This run uses the IHP SG13G2 PDK with a modified .lib file. The gates' delay, capacitance and power values were changed, so the results differ from those of the original IHP SG13G2. The other PDK files (.lef, .gds, wire RC) are unchanged.

===== src/rtl/nonce_sequencer.sv =====
// Mining control stage: holds header/target/nonce range, serves header words to
// the double SHA-256 wrapper with the live nonce spliced in, and checks each result.
module nonce_sequencer (
  input  logic         clk,
  input  logic         rst,
  input  logic         cfg_we,
  input  logic [4:0]   cfg_addr,
  input  logic [31:0]  cfg_data,
  input  logic         run,
  output logic         hs_start,
  input  logic [4:0]   hs_addr,
  input  logic         hs_rq,
  output logic [31:0]  hs_data,
  output logic         hs_rdy,
  input  logic [255:0] hs_hash,
  input  logic         hs_done,
  output logic         busy,
  output logic         found,
  output logic [31:0]  found_nonce,
  output logic         exhausted,
  output logic [31:0]  hash_count
);

  typedef enum logic [2:0] {
    S_IDLE, S_START, S_WAIT, S_CHECK, S_NEXT, S_FOUND, S_EXHAUSTED
  } state_t;

  state_t        state, state_nx;
  logic [31:0]   header [20];
  logic [31:0]   target [8];
  logic [31:0]   nonce_last;
  logic [31:0]   nonce;
  logic          done_q;
  logic [255:0]  cmp;
  logic [255:0]  tgt_flat;
  logic [31:0]   word;
  logic          hit;
  logic          done_edge;

  // The hasher's result is byte-serial big-endian; the target compare wants the
  // digest's first byte as the least significant one.
  always_comb begin
    cmp      = '0;
    tgt_flat = '0;
    for (int unsigned i = 0; i < 32; i++) cmp[8*i +: 8] = hs_hash[255-8*i -: 8];
    for (int unsigned i = 0; i < 8; i++) tgt_flat[255-32*i -: 32] = target[i];
  end

  assign hit       = (cmp <= tgt_flat);
  assign done_edge = hs_done & ~done_q;

  always_comb begin
    word = '0;
    if (hs_addr < 5'd19)       word = header[hs_addr];
    else if (hs_addr == 5'd19) word = nonce;
    else if (hs_addr == 5'd20) word = 32'h8000_0000;
    else if (hs_addr == 5'd31) word = 32'h0000_0280;
  end

  always_comb begin
    busy = (state == S_START) || (state == S_WAIT) ||
           (state == S_CHECK) || (state == S_NEXT);
  end

  always_ff @(posedge clk) begin
    if (rst) state <= S_IDLE;
    else     state <= state_nx;
  end

  always_comb begin
    state_nx = state;
    hs_start = 1'b0;
    case (state)
      S_IDLE:  if (run) state_nx = S_START;
      S_START: begin
        hs_start = 1'b1;
        state_nx = run ? S_WAIT : S_IDLE;
      end
      S_WAIT: begin
        if (!run)          state_nx = S_IDLE;
        else if (done_edge) state_nx = S_CHECK;
      end
      S_CHECK: begin
        if (!run)                     state_nx = S_IDLE;
        else if (hit)                 state_nx = S_FOUND;
        else if (nonce == nonce_last) state_nx = S_EXHAUSTED;
        else                          state_nx = S_NEXT;
      end
      S_NEXT:                 state_nx = run ? S_START : S_IDLE;
      S_FOUND, S_EXHAUSTED:   if (!run) state_nx = S_IDLE;
      default:                state_nx = S_IDLE;
    endcase
  end

  always_ff @(posedge clk) begin
    if (rst) begin
      for (int unsigned i = 0; i < 20; i++) header[i] <= '0;
      for (int unsigned i = 0; i < 8; i++) target[i] <= '0;
      nonce_last  <= '0;
      nonce       <= '0;
      done_q      <= 1'b0;
      hs_rdy      <= 1'b0;
      hs_data     <= '0;
      found       <= 1'b0;
      found_nonce <= '0;
      exhausted   <= 1'b0;
      hash_count  <= '0;
    end else begin
      done_q <= hs_done;
      hs_rdy <= hs_rq;
      if (hs_rq) hs_data <= word;

      if (cfg_we && !busy) begin
        if (cfg_addr < 5'd20)       header[cfg_addr] <= cfg_data;
        else if (cfg_addr < 5'd28)  target[cfg_addr[2:0] + 3'd4] <= cfg_data;
        else if (cfg_addr == 5'd28) nonce_last <= cfg_data;
      end

      // An abort (run low) suppresses every CHECK/NEXT side effect.
      case (state)
        S_IDLE: if (run) begin
          hash_count <= '0;
          found      <= 1'b0;
          exhausted  <= 1'b0;
          nonce      <= header[19];
        end
        S_CHECK: if (run) begin
          hash_count <= hash_count + 32'd1;
          if (hit) begin
            found       <= 1'b1;
            found_nonce <= nonce;
          end else if (nonce == nonce_last) begin
            exhausted <= 1'b1;
          end
        end
        S_NEXT: if (run) nonce <= nonce + 32'd1;
        default: ;
      endcase
    end
  end

endmodule


===== config.mk =====
export PLATFORM = ihp-sg13g2
export DESIGN_NAME = nonce_sequencer
export DESIGN_NICKNAME = d
export VERILOG_FILES = /design/src/rtl/nonce_sequencer.sv
export SDC_FILE = /design/constraint.sdc
export NUM_CORES = 2
export LEC_CHECK = 0
export BUFFER_PORTS_ARGS = -buffer_cell sg13g2_buf_2
export CORE_ASPECT_RATIO = 0.9
export CORE_MARGIN = 30
export CORE_UTILIZATION = 53
export DETAILED_ROUTE_END_ITERATION = 6
export GPL_TIMING_DRIVEN = 0
export LIB_FILES = /design/modified/sg13g2_stdcell_typ_1p20V_25C.lib
export PLACE_DENSITY = 0.85
export SYNTH_ARGS = -nofsm -noshare
export SYNTH_HDL_FRONTEND = slang
export SYNTH_SLANG_ARGS = --single-unit

===== constraint.sdc =====
create_clock -name clk -period 2.5 [get_ports clk]
set_input_delay 0.375 -clock clk [delete_from_list [all_inputs] [get_ports clk]]
set_output_delay 0.375 -clock clk [all_outputs]
set_load 0.05 [all_outputs]

===== ihp-sg13g2_excerpts/config.mk =====
# Some lines of ihp-sg13g2/config.mk
# A value set with ?= is a default, which the design's own settings replace.
export DONT_USE_CELLS += \
sg13g2_lgcp_1 \
sg13g2_sighold \
sg13g2_slgcp_1 \
sg13g2_dfrbp_2
export IO_PLACER_V ?= Metal2
export IO_PLACER_H ?= Metal3
export MIN_ROUTING_LAYER    ?= Metal2
export MAX_ROUTING_LAYER    ?= Metal5

===== ihp-sg13g2_excerpts/tech.lef =====
# Some lines of ihp-sg13g2/lef/sg13g2_tech.lef
LAYER Metal1
  TYPE ROUTING ;
  DIRECTION HORIZONTAL ;
  PITCH 0.42 ;
  WIDTH 0.16 ;
END Metal1
LAYER Metal2
  TYPE ROUTING ;
  DIRECTION VERTICAL ;
  PITCH 0.48 ;
  WIDTH 0.20 ;
END Metal2
LAYER Metal3
  TYPE ROUTING ;
  DIRECTION HORIZONTAL ;
  PITCH 0.42 ;
  WIDTH 0.20 ;
END Metal3
LAYER Metal4
  TYPE ROUTING ;
  DIRECTION VERTICAL ;
  PITCH 0.48 ;
  WIDTH 0.20 ;
END Metal4
LAYER Metal5
  TYPE ROUTING ;
  DIRECTION HORIZONTAL ;
  PITCH 0.42 ;
  WIDTH 0.20 ;
END Metal5
# Some lines of ihp-sg13g2/lef/sg13g2_stdcell.lef
SITE CoreSite
  CLASS CORE ;
  SIZE 0.48 BY 3.78 ;
END CoreSite

===== ihp-sg13g2_excerpts/setRC.tcl =====
# Some lines of ihp-sg13g2/setRC.tcl
# Resistance in kohm and capacitance in pF, per um of wire. Final timing uses extracted values instead.
set_layer_rc -layer Metal2 -resistance 2.53519E-03 -capacitance 1.69121E-04
set_layer_rc -layer Metal3 -resistance 1.54329E-03 -capacitance 1.82832E-04
set_layer_rc -layer Metal4 -resistance 6.31424E-04 -capacitance 1.66454E-04
set_layer_rc -layer Metal5 -resistance 6.84051E-04 -capacitance 8.57431E-05
set_wire_rc -signal -resistance 2.07259E-03 -capacitance 1.73072E-04
set_wire_rc -clock -resistance 2.48603E-03 -capacitance 1.44812E-04

===== ihp-sg13g2_excerpts/modified/cells.lib =====
/* modified .lib: these are not the original PDK's values */
/* An excerpt, not the whole library; the values are the modified ones that the flow read. Cells:
   for some kinds of gate, the type with the most instances after synthesis. Some cells of the worst
   setup path after layout are included. Some of that path's arcs have their delay table, with only
   the index points near the path's slews and loads. Where several tables fit an arc's edges, the
   slowest sets its delay; tables that set no delay on this path are left out. The other tables are
   samples, cut to their first index points. Everything else is left out. */
/* /design/modified/sg13g2_stdcell_typ_1p20V_25C.lib (modified) */
library (sg13g2_stdcell_typ_1p20V_25C) {
  delay_model : table_lookup;
  capacitive_load_unit (1,pf);
  leakage_power_unit : "1pW";
  time_unit : "1ns";
  voltage_unit : "1V";
  input_threshold_pct_fall : 50;
  input_threshold_pct_rise : 50;
  nom_voltage : 1.2;
  output_threshold_pct_fall : 50;
  output_threshold_pct_rise : 50;
  slew_lower_threshold_pct_fall : 20;
  slew_lower_threshold_pct_rise : 20;
  slew_upper_threshold_pct_fall : 80;
  slew_upper_threshold_pct_rise : 80;
  power_lut_template (POWER_7x7ds1) {
    variable_1 : input_transition_time;
    variable_2 : total_output_net_capacitance;
  }
  lu_table_template (TIMING_DELAY_7x7ds1) {
    variable_1 : input_net_transition;
    variable_2 : total_output_net_capacitance;
  }
  power_lut_template (passive_POWER_7x1ds1) {
    variable_1 : input_transition_time;
  }
  cell (sg13g2_a21oi_1) {
    area : 9.072;
    cell_leakage_power : 51.5147;
    pin (Y) {
      direction : "output";
      function : "!((A1*A2)+B1)";
    }
    pin (A1) {
      direction : "input";
      capacitance : 0.00319476;
    }
    pin (A2) {
      direction : "input";
      capacitance : 0.00323246;
    }
    pin (B1) {
      direction : "input";
      capacitance : 0.00305099;
    }
  }
  cell (sg13g2_a221oi_1) {
    area : 14.5152;
    pin (Y) {
      direction : "output";
      function : "!((A1*A2)+(B1*B2)+C1)";
      timing () {
        related_pin : "A1";
        timing_sense : negative_unate;
        timing_type : combinational;
        when : "(A2 * B1 * !B2 * !C1)";
        cell_rise (TIMING_DELAY_7x7ds1) {
          index_1 ("0.0186, 0.0966");
          index_2 ("0.001, 0.0234, 0.039");
          values ( \
            "0.122808, 0.353453, 0.511659", \
            "0.155408, 0.38847, 0.54707" \
          );
        }
      }
    }
    pin (A1) {
      direction : "input";
      capacitance : 0.00314454;
    }
    pin (A2) {
      direction : "input";
      capacitance : 0.00318262;
    }
    pin (B1) {
      direction : "input";
      capacitance : 0.0031;
    }
    pin (B2) {
      direction : "input";
      capacitance : 0.00320183;
    }
    pin (C1) {
      direction : "input";
      capacitance : 0.00302725;
    }
  }
  cell (sg13g2_and2_1) {
    area : 9.072;
    cell_leakage_power : 93.5748;
    pin (X) {
      direction : "output";
      function : "(A*B)";
    }
    pin (A) {
      direction : "input";
      capacitance : 0.00330533;
    }
    pin (B) {
      direction : "input";
      capacitance : 0.00329696;
    }
  }
  cell (sg13g2_and4_1) {
    area : 14.5152;
    pin (X) {
      direction : "output";
      function : "(A*B*C*D)";
      timing () {
        related_pin : "A";
        timing_sense : positive_unate;
        timing_type : combinational;
        cell_rise (TIMING_DELAY_7x7ds1) {
          index_1 ("0.3294, 0.6408");
          index_2 ("0.001, 0.0234");
          values ( \
            "0.236339, 0.335795", \
            "0.297361, 0.404141" \
          );
        }
      }
    }
    pin (A) {
      direction : "input";
      capacitance : 0.0030807;
    }
    pin (B) {
      direction : "input";
      capacitance : 0.00324453;
    }
    pin (C) {
      direction : "input";
      capacitance : 0.00323855;
    }
    pin (D) {
      direction : "input";
      capacitance : 0.00324889;
    }
  }
  cell (sg13g2_buf_1) {
    area : 7.2576;
    cell_leakage_power : 40.8173;
    pin (X) {
      direction : "output";
      function : "A";
    }
    pin (A) {
      direction : "input";
      capacitance : 0.0024671;
    }
  }
  cell (sg13g2_buf_16) {
    area : 45.36;
    pin (X) {
      direction : "output";
      function : "A";
      timing () {
        related_pin : "A";
        timing_sense : positive_unate;
        timing_type : combinational;
        cell_rise (TIMING_DELAY_7x7ds1) {
          index_1 ("0.0186, 0.0966");
          index_2 ("0.001, 0.3744, 0.624");
          values ( \
            "0.0582084, 0.13514, 0.180963", \
            "0.0973544, 0.175527, 0.221254" \
          );
        }
      }
    }
    pin (A) {
      direction : "input";
      capacitance : 0.0185844;
    }
  }
  cell (sg13g2_dfrbpq_1) {
    area : 48.9888;
    cell_leakage_power : 265.468;
    pin (Q) {
      direction : "output";
      function : "IQ";
      timing () {
        related_pin : "CLK";
        timing_sense : non_unate;
        timing_type : rising_edge;
        cell_fall (TIMING_DELAY_7x7ds1) {
          index_1 ("0.0186, 0.0966, 0.174");
          index_2 ("0.001, 0.0234, 0.039");
          values ( \
            "0.135771, 0.184024, 0.214483", \
            "0.168867, 0.217231, 0.247811", \
            "0.191116, 0.239454, 0.270001" \
          );
        }
      }
    }
    pin (CLK) {
      direction : "input";
      capacitance : 0.00335131;
      internal_power () {
        rise_power (passive_POWER_7x1ds1) {
          index_1 ("0.0186, 0.0966");
          values ( \
            "0.0117096, 0.0113001" \
          );
        }
      }
    }
    pin (D) {
      direction : "input";
      capacitance : 0.00171774;
    }
    pin (RESET_B) {
      direction : "input";
      capacitance : 0.00615486;
    }
    ff (IQ,IQN) {
      clear : "RESET_B'";
      clocked_on : "CLK";
      next_state : "D";
    }
  }
  cell (sg13g2_inv_1) {
    area : 5.4432;
    cell_leakage_power : 34.6518;
    pin (Y) {
      direction : "output";
      function : "!(A)";
      timing () {
        related_pin : "A";
        timing_sense : negative_unate;
        timing_type : combinational;
        cell_rise (TIMING_DELAY_7x7ds1) {
          index_1 ("0.0186, 0.0966, 0.174");
          index_2 ("0.001, 0.0234");
          values ( \
            "0.0199478, 0.08235", \
            "0.0386384, 0.123558", \
            "0.0479755, 0.156199" \
          );
        }
      }
    }
    pin (A) {
      direction : "input";
      capacitance : 0.00260938;
    }
  }
  cell (sg13g2_mux2_1) {
    area : 18.144;
    pin (X) {
      direction : "output";
      function : "(!S*A0)+(S*A1)";
      timing () {
        related_pin : "S";
        timing_sense : negative_unate;
        timing_type : combinational;
        when : "(A0 * !A1)";
        cell_fall (TIMING_DELAY_7x7ds1) {
          index_1 ("0.0186, 0.0966");
          index_2 ("0.001, 0.0234");
          values ( \
            "0.112272, 0.165794", \
            "0.139314, 0.192778" \
          );
        }
      }
    }
    pin (A0) {
      direction : "input";
      capacitance : 0.00389277;
    }
    pin (A1) {
      direction : "input";
      capacitance : 0.00403845;
    }
    pin (S) {
      direction : "input";
      capacitance : 0.00707043;
    }
  }
  cell (sg13g2_mux4_1) {
    area : 38.1024;
    cell_leakage_power : 176.691;
    pin (X) {
      direction : "output";
      function : "(A0*(!S0*!S1))+(A1*(S0*!S1))+(A2*(!S0*S1))+(A3*(S0*S1))";
    }
    pin (A0) {
      direction : "input";
      capacitance : 0.00389536;
    }
    pin (A1) {
      direction : "input";
      capacitance : 0.00386364;
    }
    pin (A2) {
      direction : "input";
      capacitance : 0.00389347;
    }
    pin (A3) {
      direction : "input";
      capacitance : 0.00397993;
    }
    pin (S0) {
      direction : "input";
      capacitance : 0.0115483;
    }
    pin (S1) {
      direction : "input";
      capacitance : 0.00702527;
    }
  }
  cell (sg13g2_nand2_1) {
    area : 7.2576;
    cell_leakage_power : 27.6235;
    pin (Y) {
      direction : "output";
      function : "!(A*B)";
      internal_power () {
        related_pin : "B";
        rise_power (POWER_7x7ds1) {
          index_1 ("0.0186, 0.0966, 0.174");
          index_2 ("0.001, 0.0234");
          values ( \
            "0.00214833, 0.00231082", \
            "0.00198032, 0.00216089", \
            "0.00210844, 0.00209298" \
          );
        }
      }
    }
    pin (A) {
      direction : "input";
      capacitance : 0.00378057;
    }
    pin (B) {
      direction : "input";
      capacitance : 0.00390134;
    }
  }
  cell (sg13g2_nand4_1) {
    area : 10.8864;
    pin (Y) {
      direction : "output";
      function : "!(A*B*C*D)";
      timing () {
        related_pin : "A";
        timing_sense : negative_unate;
        timing_type : combinational;
        cell_fall (TIMING_DELAY_7x7ds1) {
          index_1 ("0.0966, 0.174, 0.3294");
          index_2 ("0.001, 0.0234, 0.039");
          values ( \
            "0.0891137, 0.288366, 0.419938", \
            "0.108822, 0.323937, 0.456337", \
            "0.13703, 0.388222, 0.527208" \
          );
        }
      }
    }
    pin (A) {
      direction : "input";
      capacitance : 0.00376105;
    }
    pin (B) {
      direction : "input";
      capacitance : 0.00394355;
    }
    pin (C) {
      direction : "input";
      capacitance : 0.00396808;
    }
    pin (D) {
      direction : "input";
      capacitance : 0.00392914;
    }
  }
  cell (sg13g2_nor2b_1) {
    area : 9.072;
    cell_leakage_power : 53.4058;
    pin (Y) {
      direction : "output";
      function : "!(A+!B_N)";
    }
    pin (A) {
      direction : "input";
      capacitance : 0.0032743;
    }
    pin (B_N) {
      direction : "input";
      capacitance : 0.00253784;
    }
  }
  cell (sg13g2_nor4_1) {
    area : 10.8864;
    pin (Y) {
      direction : "output";
      function : "!(A+B+C+D)";
      timing () {
        related_pin : "B";
        timing_sense : negative_unate;
        timing_type : combinational;
        cell_rise (TIMING_DELAY_7x7ds1) {
          index_1 ("0.174, 0.3294");
          index_2 ("0.0234, 0.039");
          values ( \
            "0.391102, 0.56059", \
            "0.42799, 0.598286" \
          );
        }
      }
    }
    pin (A) {
      direction : "input";
      capacitance : 0.00334516;
    }
    pin (B) {
      direction : "input";
      capacitance : 0.00336336;
    }
    pin (C) {
      direction : "input";
      capacitance : 0.00332901;
    }
    pin (D) {
      direction : "input";
      capacitance : 0.0031725;
    }
  }
  cell (sg13g2_o21ai_1) {
    area : 9.072;
    cell_leakage_power : 75.984;
    pin (Y) {
      direction : "output";
      function : "!((A1+A2)*B1)";
      timing () {
        related_pin : "A1";
        timing_sense : negative_unate;
        timing_type : combinational;
        cell_rise (TIMING_DELAY_7x7ds1) {
          index_1 ("0.0186, 0.0966, 0.174");
          index_2 ("0.001, 0.0234, 0.039");
          values ( \
            "0.062831, 0.210209, 0.311125", \
            "0.0896274, 0.24067, 0.341852", \
            "0.107051, 0.266739, 0.368291" \
          );
        }
      }
      internal_power () {
        related_pin : "B1";
        rise_power (POWER_7x7ds1) {
          index_1 ("0.0186, 0.0966, 0.174");
          index_2 ("0.001, 0.0234, 0.039");
          values ( \
            "0.00184697, 0.00240706, 0.00239875", \
            "0.00167971, 0.00214965, 0.00219215", \
            "0.00184142, 0.00199189, 0.0021406" \
          );
        }
      }
    }
    pin (A1) {
      direction : "input";
      capacitance : 0.00323669;
    }
    pin (A2) {
      direction : "input";
      capacitance : 0.00320698;
    }
    pin (B1) {
      direction : "input";
      capacitance : 0.00308124;
    }
  }
  cell (sg13g2_or2_1) {
    area : 9.072;
    cell_leakage_power : 54.0006;
    pin (X) {
      direction : "output";
      function : "(A+B)";
    }
    pin (A) {
      direction : "input";
      capacitance : 0.00338219;
    }
    pin (B) {
      direction : "input";
      capacitance : 0.00314705;
    }
  }
  cell (sg13g2_or4_1) {
    area : 14.5152;
    pin (X) {
      direction : "output";
      function : "(A+B+C+D)";
      timing () {
        related_pin : "D";
        timing_sense : positive_unate;
        timing_type : combinational;
        cell_fall (TIMING_DELAY_7x7ds1) {
          index_1 ("0.0966, 0.174");
          index_2 ("0.0234, 0.039, 0.0648, 0.108");
          values ( \
            "0.23336, 0.271555, 0.328825, 0.4191", \
            "0.255781, 0.294256, 0.351647, 0.44241" \
          );
        }
      }
    }
    pin (A) {
      direction : "input";
      capacitance : 0.00354535;
    }
    pin (B) {
      direction : "input";
      capacitance : 0.0034211;
    }
    pin (C) {
      direction : "input";
      capacitance : 0.00337621;
    }
    pin (D) {
      direction : "input";
      capacitance : 0.00326374;
    }
  }
  cell (sg13g2_tiehi) {
    area : 7.2576;
    cell_leakage_power : 31.9364;
    pin (L_HI) {
      direction : "output";
      function : "1";
    }
  }
  cell (sg13g2_xor2_1) {
    area : 14.5152;
    cell_leakage_power : 127.524;
    pin (X) {
      direction : "output";
      function : "(A^B)";
      timing () {
        related_pin : "A";
        timing_sense : non_unate;
        timing_type : combinational;
        cell_rise (TIMING_DELAY_7x7ds1) {
          index_1 ("0.0186, 0.0966, 0.174");
          index_2 ("0.001, 0.0234, 0.039");
          values ( \
            "0.0792804, 0.2574, 0.379395", \
            "0.117908, 0.302085, 0.424476", \
            "0.141548, 0.339701, 0.463116" \
          );
        }
      }
    }
    pin (A) {
      direction : "input";
      capacitance : 0.00660706;
    }
    pin (B) {
      direction : "input";
      capacitance : 0.00590595;
    }
  }
}

# results with the modified .lib
The excerpt's cells in the synthesized netlist --
Cells by type:
- nand2_1 | number 1926, area 13978.1 sq um
- dfrbpq_1 | number 1063, area 52075.1 sq um
- o21ai_1 | number 1022, area 9271.6 sq um
- buf_1 | number 531, area 3853.8 sq um
- nor2b_1 | number 192, area 1741.8 sq um
- a21oi_1 | number 178, area 1614.8 sq um
- mux4_1 | number 133, area 5067.6 sq um
- inv_1 | number 119, area 647.7 sq um
- xor2_1 | number 111, area 1611.2 sq um
- mux2_1 | number 108, area 1959.6 sq um
- a221oi_1 | number 87, area 1262.8 sq um
- nand4_1 | number 57, area 620.5 sq um
- nor4_1 | number 46, area 500.8 sq um
- and2_1 | number 33, area 299.4 sq um
- and4_1 | number 15, area 217.7 sq um
- or2_1 | number 13, area 117.9 sq um
- or4_1 | number 9, area 130.6 sq um
- buf_16 | number 4, area 181.4 sq um
- tiehi | number 1, area 7.3 sq um
- types not in the excerpt (20) | number 926, area 9262.7 sq um
- all cells | number 6574, area 104422.6 sq um

Worst setup path after layout, arc by arc --
Extracted parasitics: loads include the wires, and delays are computed at the effective capacitance, not at the whole load.
Launch: kind register to register, launch clock arrival 0.4428 ns
Arc by arc:
- dfrbpq_1 | pins CLK -> Q, transitions rise -> fall, wire delay to the input 0.0000 ns, input slew 0.0268 ns, output load 0.0028 pF, cell delay 0.1431 ns, arrival at the output 0.5859 ns
- buf_1 | pins A -> X, transitions fall -> fall, wire delay to the input 0.0000 ns, input slew 0.0170 ns, output load 0.0264 pF, cell delay 0.1181 ns, arrival at the output 0.7040 ns
- a221oi_1 | pins A1 -> Y, transitions fall -> rise, wire delay to the input 0.0003 ns, input slew 0.0910 ns, output load 0.0054 pF, cell delay 0.1986 ns, arrival at the output 0.9030 ns
- nand4_1 | pins A -> Y, transitions rise -> fall, wire delay to the input 0.0000 ns, input slew 0.1551 ns, output load 0.0116 pF, cell delay 0.2040 ns, arrival at the output 1.1070 ns
- nor4_1 | pins B -> Y, transitions fall -> rise, wire delay to the input 0.0002 ns, input slew 0.1828 ns, output load 0.0333 pF, cell delay 0.5002 ns, arrival at the output 1.6073 ns
- and4_1 | pins A -> X, transitions rise -> rise, wire delay to the input 0.0014 ns, input slew 0.5464 ns, output load 0.0216 pF, cell delay 0.3744 ns, arrival at the output 1.9832 ns
- nand4_1 | pins B -> Y, transitions rise -> fall, wire delay to the input 0.0008 ns, input slew 0.1372 ns, output load 0.0059 pF, cell delay 0.1588 ns, arrival at the output 2.1428 ns
- or4_1 | pins D -> X, transitions fall -> fall, wire delay to the input 0.0001 ns, input slew 0.1491 ns, output load 0.0414 pF, cell delay 0.2913 ns, arrival at the output 2.4341 ns
- buf_2 | pins A -> X, transitions fall -> fall, wire delay to the input 0.0022 ns, input slew 0.1425 ns, output load 0.0293 pF, cell delay 0.1567 ns, arrival at the output 2.5931 ns
- a21oi_2 | pins A2 -> Y, transitions fall -> rise, wire delay to the input 0.0005 ns, input slew 0.0618 ns, output load 0.0108 pF, cell delay 0.1101 ns, arrival at the output 2.7036 ns
- buf_8 | pins A -> X, transitions rise -> rise, wire delay to the input 0.0001 ns, input slew 0.1076 ns, output load 0.0824 pF, cell delay 0.1325 ns, arrival at the output 2.8363 ns
- buf_16 | pins A -> X, transitions rise -> rise, wire delay to the input 0.0042 ns, input slew 0.0581 ns, output load 0.0456 pF, cell delay 0.0871 ns, arrival at the output 2.9276 ns
- buf_16 | pins A -> X, transitions rise -> rise, wire delay to the input 0.0008 ns, input slew 0.0276 ns, output load 0.0729 pF, cell delay 0.0768 ns, arrival at the output 3.0052 ns
- mux2_1 | pins S -> X, transitions rise -> fall, wire delay to the input 0.0023 ns, input slew 0.0326 ns, output load 0.0086 pF, cell delay 0.1354 ns, arrival at the output 3.1428 ns
End of the path: arrival time 3.1430 ns, required time 2.8397 ns, slack -0.3032 ns

# results with the modified .lib
==> flow_summary_export.csv <==
group,metric,value,unit
min_path,hold_class,"primary input to flop",
critical_path,crit_type,"flop to flop",
critical_path,setup.worst_path.start_class,"flop",
sta,hold_viol,0,
logic_synthesis,ys_seq_area_share,49.9,%
placed_design,gp_congestion,0.571,
pwr,worst_ir_drop_vdd,19.8,mV
sta,timing.fmax,357,MHz
clocking,path_clk_slew,0.03,ns
grt,overflow,0,
routing,drc,0,
routing,wl_metal3,149000,um
pwr,power_switching,0.00811,W
logic_synthesis,synth.distinct_cells,39,
routing,drtIter0Drc,6414,
placed_design,dpl.hpwl,273000,um
cells_and_area,finalNonFillerCells,8711,
pwr,p_int,0.0393,W
clocking,cts_made_buffers,182,
routing,ant_nets,0,
routing,wl_metal2,138000,um
logic_synthesis,netlist_instances,6574,
cells_and_area,fillers,8987,
clocking,cts.htree.levels,5,
routing,wirelength,344000,um
cells_and_area,fin_nets,9010,
placed_design,dp.cells,8491,
floorplanning,die_h,481,um
pwr,p_leak,2660,nW
routing,viasPerCell,6.74,
routing,wl_per_cell,39.4,um
routing,wl_metal4,51500,um
cells_and_area,drive_gt1_share,9.58,%
sta,setup_viol,46,
pwr,clockPowerShare,41.9,%
sta,fin_tns_setup,-10.36,ns
critical_path,endpoint_kind,"flop",
floorplanning,die_x,528,um
routing,firstDrtPassIters,5,
cells_and_area,post-route-cell-area,128000,um^2
run,drv_cap,0,
floorplanning,fp.dieArea,254000,um^2
clocking,cts_tree,"done",
clocking,clk_latency,0.45,ns
placed_design,pre_cts_ws,-1.50,ns
sta,drv_fanout,2,
grt,grt_use_total,16.8,%
cells_and_area,syn_to_final_growth,23.0,%
placed_design,place_area,119000,um^2
sta,skew,0.0216,ns
sta,tightest_slew,0.740,ns
critical_path,crit_arrival,3.14,ns
status,violations,"fanout limit, setup timing",
clocking,cts_hold_buf,0,
grt,grt_first_pass_wirelength,474000,um
sta,min_period,2.80,ns
clocking,clockRootBuffer,"buf_16",
pwr,comb_power_share,6.0,%
pwr,p_sw_share,17.1,%
grt,antenna_found_initial,3,
grt,grt_max_degree,17,
floorplanning,row_count,111,
critical_path,crit_fanout,8,
logic_synthesis,synth_ff_type,"dfrbpq_1",
floorplanning,start_util,53.2,%
logic_synthesis,yosys_warnings,4,
logic_synthesis,syn_area,104000,um^2
logic_synthesis,avgSynthCellArea,15.9,um^2
sta,timing.final.crit_share,112,%
placed_design,io_buffers,356,
floorplanning,ios,405,
logic_synthesis,ys_seq_elements,1063,
clocking,cts_sinks,1063,
sta,drv_slew,0,
pwr,power_density,369,nW/um^2
routing,num_vias,58700,
sta,fin_ws,-0.303,ns
status,status,"finished, violations left",
sta,rsz0062_at_grt,"yes",
critical_path,cp_data_required_time,2.84,ns
sta,slew_headroom,70.5,%
floorplanning,core-area,196000,um^2
pwr,pwr-share-seq,52.1,%
clocking,clk_path_buf_depth,4,
grt,grt_pass1_vias,54000,
floorplanning,nWellTaps,0,
==> cell families after synthesis <==
| logic type | Yosys count | synth area share [%] |
|---|---|---|
| AND/OR/NAND/NOR | 2902 | 22.1 |
| AO/OA/AOI/OAI | 1380 | 12.7 |
| flip-flops | 1063 | 49.9 |
| buffers and inverters | 799 | 5.99 |
| multiplexers | 241 | 6.73 |
| XOR/XNOR | 188 | 2.61 |
| other | 1 | 0.00695 |
==> power groups by stage <==
stage	Sequential [W]	Combinational [W]	Clock, W
after floorplan	0.0249	0.00146	0
after global placement	0.0249	0.00241	0
after detailed placement	0.0249	0.00267	0
after CTS	0.0247	0.00270	0.0196
after global routing	0.0247	0.00296	0.0203
final	0.0247	0.00285	0.0199
==> critical path, stage by stage (launching register included) <==
cell      delay, ns
dfrbpq_1       0.14
buf_1          0.12
a221oi_1       0.20
nand4_1        0.20
nor4_1         0.50
and4_1         0.37
nand4_1        0.16
or4_1          0.29
buf_2          0.16
a21oi_2        0.11
buf_8          0.13
buf_16         0.09
buf_16         0.08
mux2_1         0.14
==> cell usage in the layout, fill, tap and decap left out, types with 7 or more instances in the layout <==
cell type,synthesis,final
nor4_1,46,38
mux2_1,108,108
nor2_1,188,185
nand4_1,57,57
buf_2,117,535
a21oi_1,178,174
buf_4,17,31
buf_8,11,19
nor3_1,92,90
a22oi_1,42,42
and4_1,15,13
and2_1,33,33
or4_1,9,9
xnor2_1,77,77
and3_1,16,16
nand2_1,1926,1920
buf_1,531,973
nor4_2,5,13
nand2b_1,219,217
o21ai_1,1022,1022
dfrbpq_1,1063,1056
mux4_1,133,133
a21o_1,49,49
inv_1,119,118
nand3b_1,17,17
buf_16,4,196
dfrbpq_2,0,7
tiehi,1,1063
or2_1,13,13
a221oi_1,87,87
nand3_1,57,57
xor2_1,111,111
nor2b_1,192,192
==> layer usage <==
metal	part of all wire, %	track usage [%]
Metal5	1.5	0.419
Metal4	15	4.64
Metal3	43	26.4
Metal2	40	37.1
==> cells in the mapped netlist (4+ instances only) <==
master    instances  share of area (%)
a21oi_1         178                1.5
mux2_1          108                1.9
inv_1           119               0.62
nor3_2            4              0.063
nand4_1          57               0.59
xnor2_1          77                1.1
mux4_1          133                4.9
o21ai_1        1022                8.9
nand3_1          57               0.50
a221oi_1         87                1.2
nor4_2            5               0.10
nand2b_1        219                1.9
dfrbpq_1       1063                 50
nand3b_1         17               0.21
or2_1            13               0.11
nor4_1           46               0.48
xor2_1          111                1.5
buf_8            11               0.25
buf_2           117                1.0
nand2_1        1926                 13
nor3_1           92               0.80
buf_4            17               0.24
and4_1           15               0.21
or3_1             6              0.073
buf_16            4               0.17
a21o_1           49               0.60
buf_1           531                3.7
or4_1             9               0.13
nor2_1          188                1.3
a22oi_1          42               0.44
nor2b_1         192                1.7
and3_1           16               0.19
and2_1           33               0.29
==> final timing paths <==
path | startpoint | to | slack [ns] | cells after the start
setup / recovery | target[7][21]$_SDFFCE_PN0P_ | found_nonce[28]$_SDFFE_PP0P_ | -0.30 | 13
hold / removal | hs_done | done_q$_SDFF_PP0_ | 0.10 | 3
setup reg to reg | target[7][21]$_SDFFCE_PN0P_ | found_nonce[28]$_SDFFE_PP0P_ | -0.30 | 13
hold reg to reg | header[1][18]$_SDFFCE_PN0P_ | header[1][18]$_SDFFCE_PN0P_ | 0.27 | 2
==> registers in the layout, indices dropped and copies added, names as in the netlist <==
name	cells
hs_data	32
hs_rdy	1
header	640
done_q	1
hash_count	32
nonce_last	32
state	3
target	256
found	1
found_nonce	32
nonce	32
exhausted	1
==> repair_timing <==
item,CTS,global route
setup buffers,11,31
pin swaps,14,53
gates resized for setup,85,69
endpoints found under the setup margin,862,582
hold endpoints to repair,0,0
==> final cells by class <==
type	count	area, um^2	share of cell area, %
Inverter	119	650	0.506
Timing Repair Buffer	897	7660	5.96
Multi-Input combinational cell	4711	46300	36.0
Clock buffer	188	8500	6.62
Sequential cell	1063	52100	40.6
Buffer	669	5550	4.32
Antenna cell	1	5.44	0.00424
Tie cell	1063	7710	6.01
==> metrics by stage <==
stage               utilization (%)  hold WS, ns  power [W]
global route                   65.5       0.0207     0.0479
detailed placement             60.7        0.264     0.0276
global placement               58.8        0.259     0.0273
CTS                            65.2       0.0129     0.0470
floorplan                         -        0.250     0.0264
finish                         65.5        0.103     0.0474
Note: power is estimated with default switching activity, not from simulation.
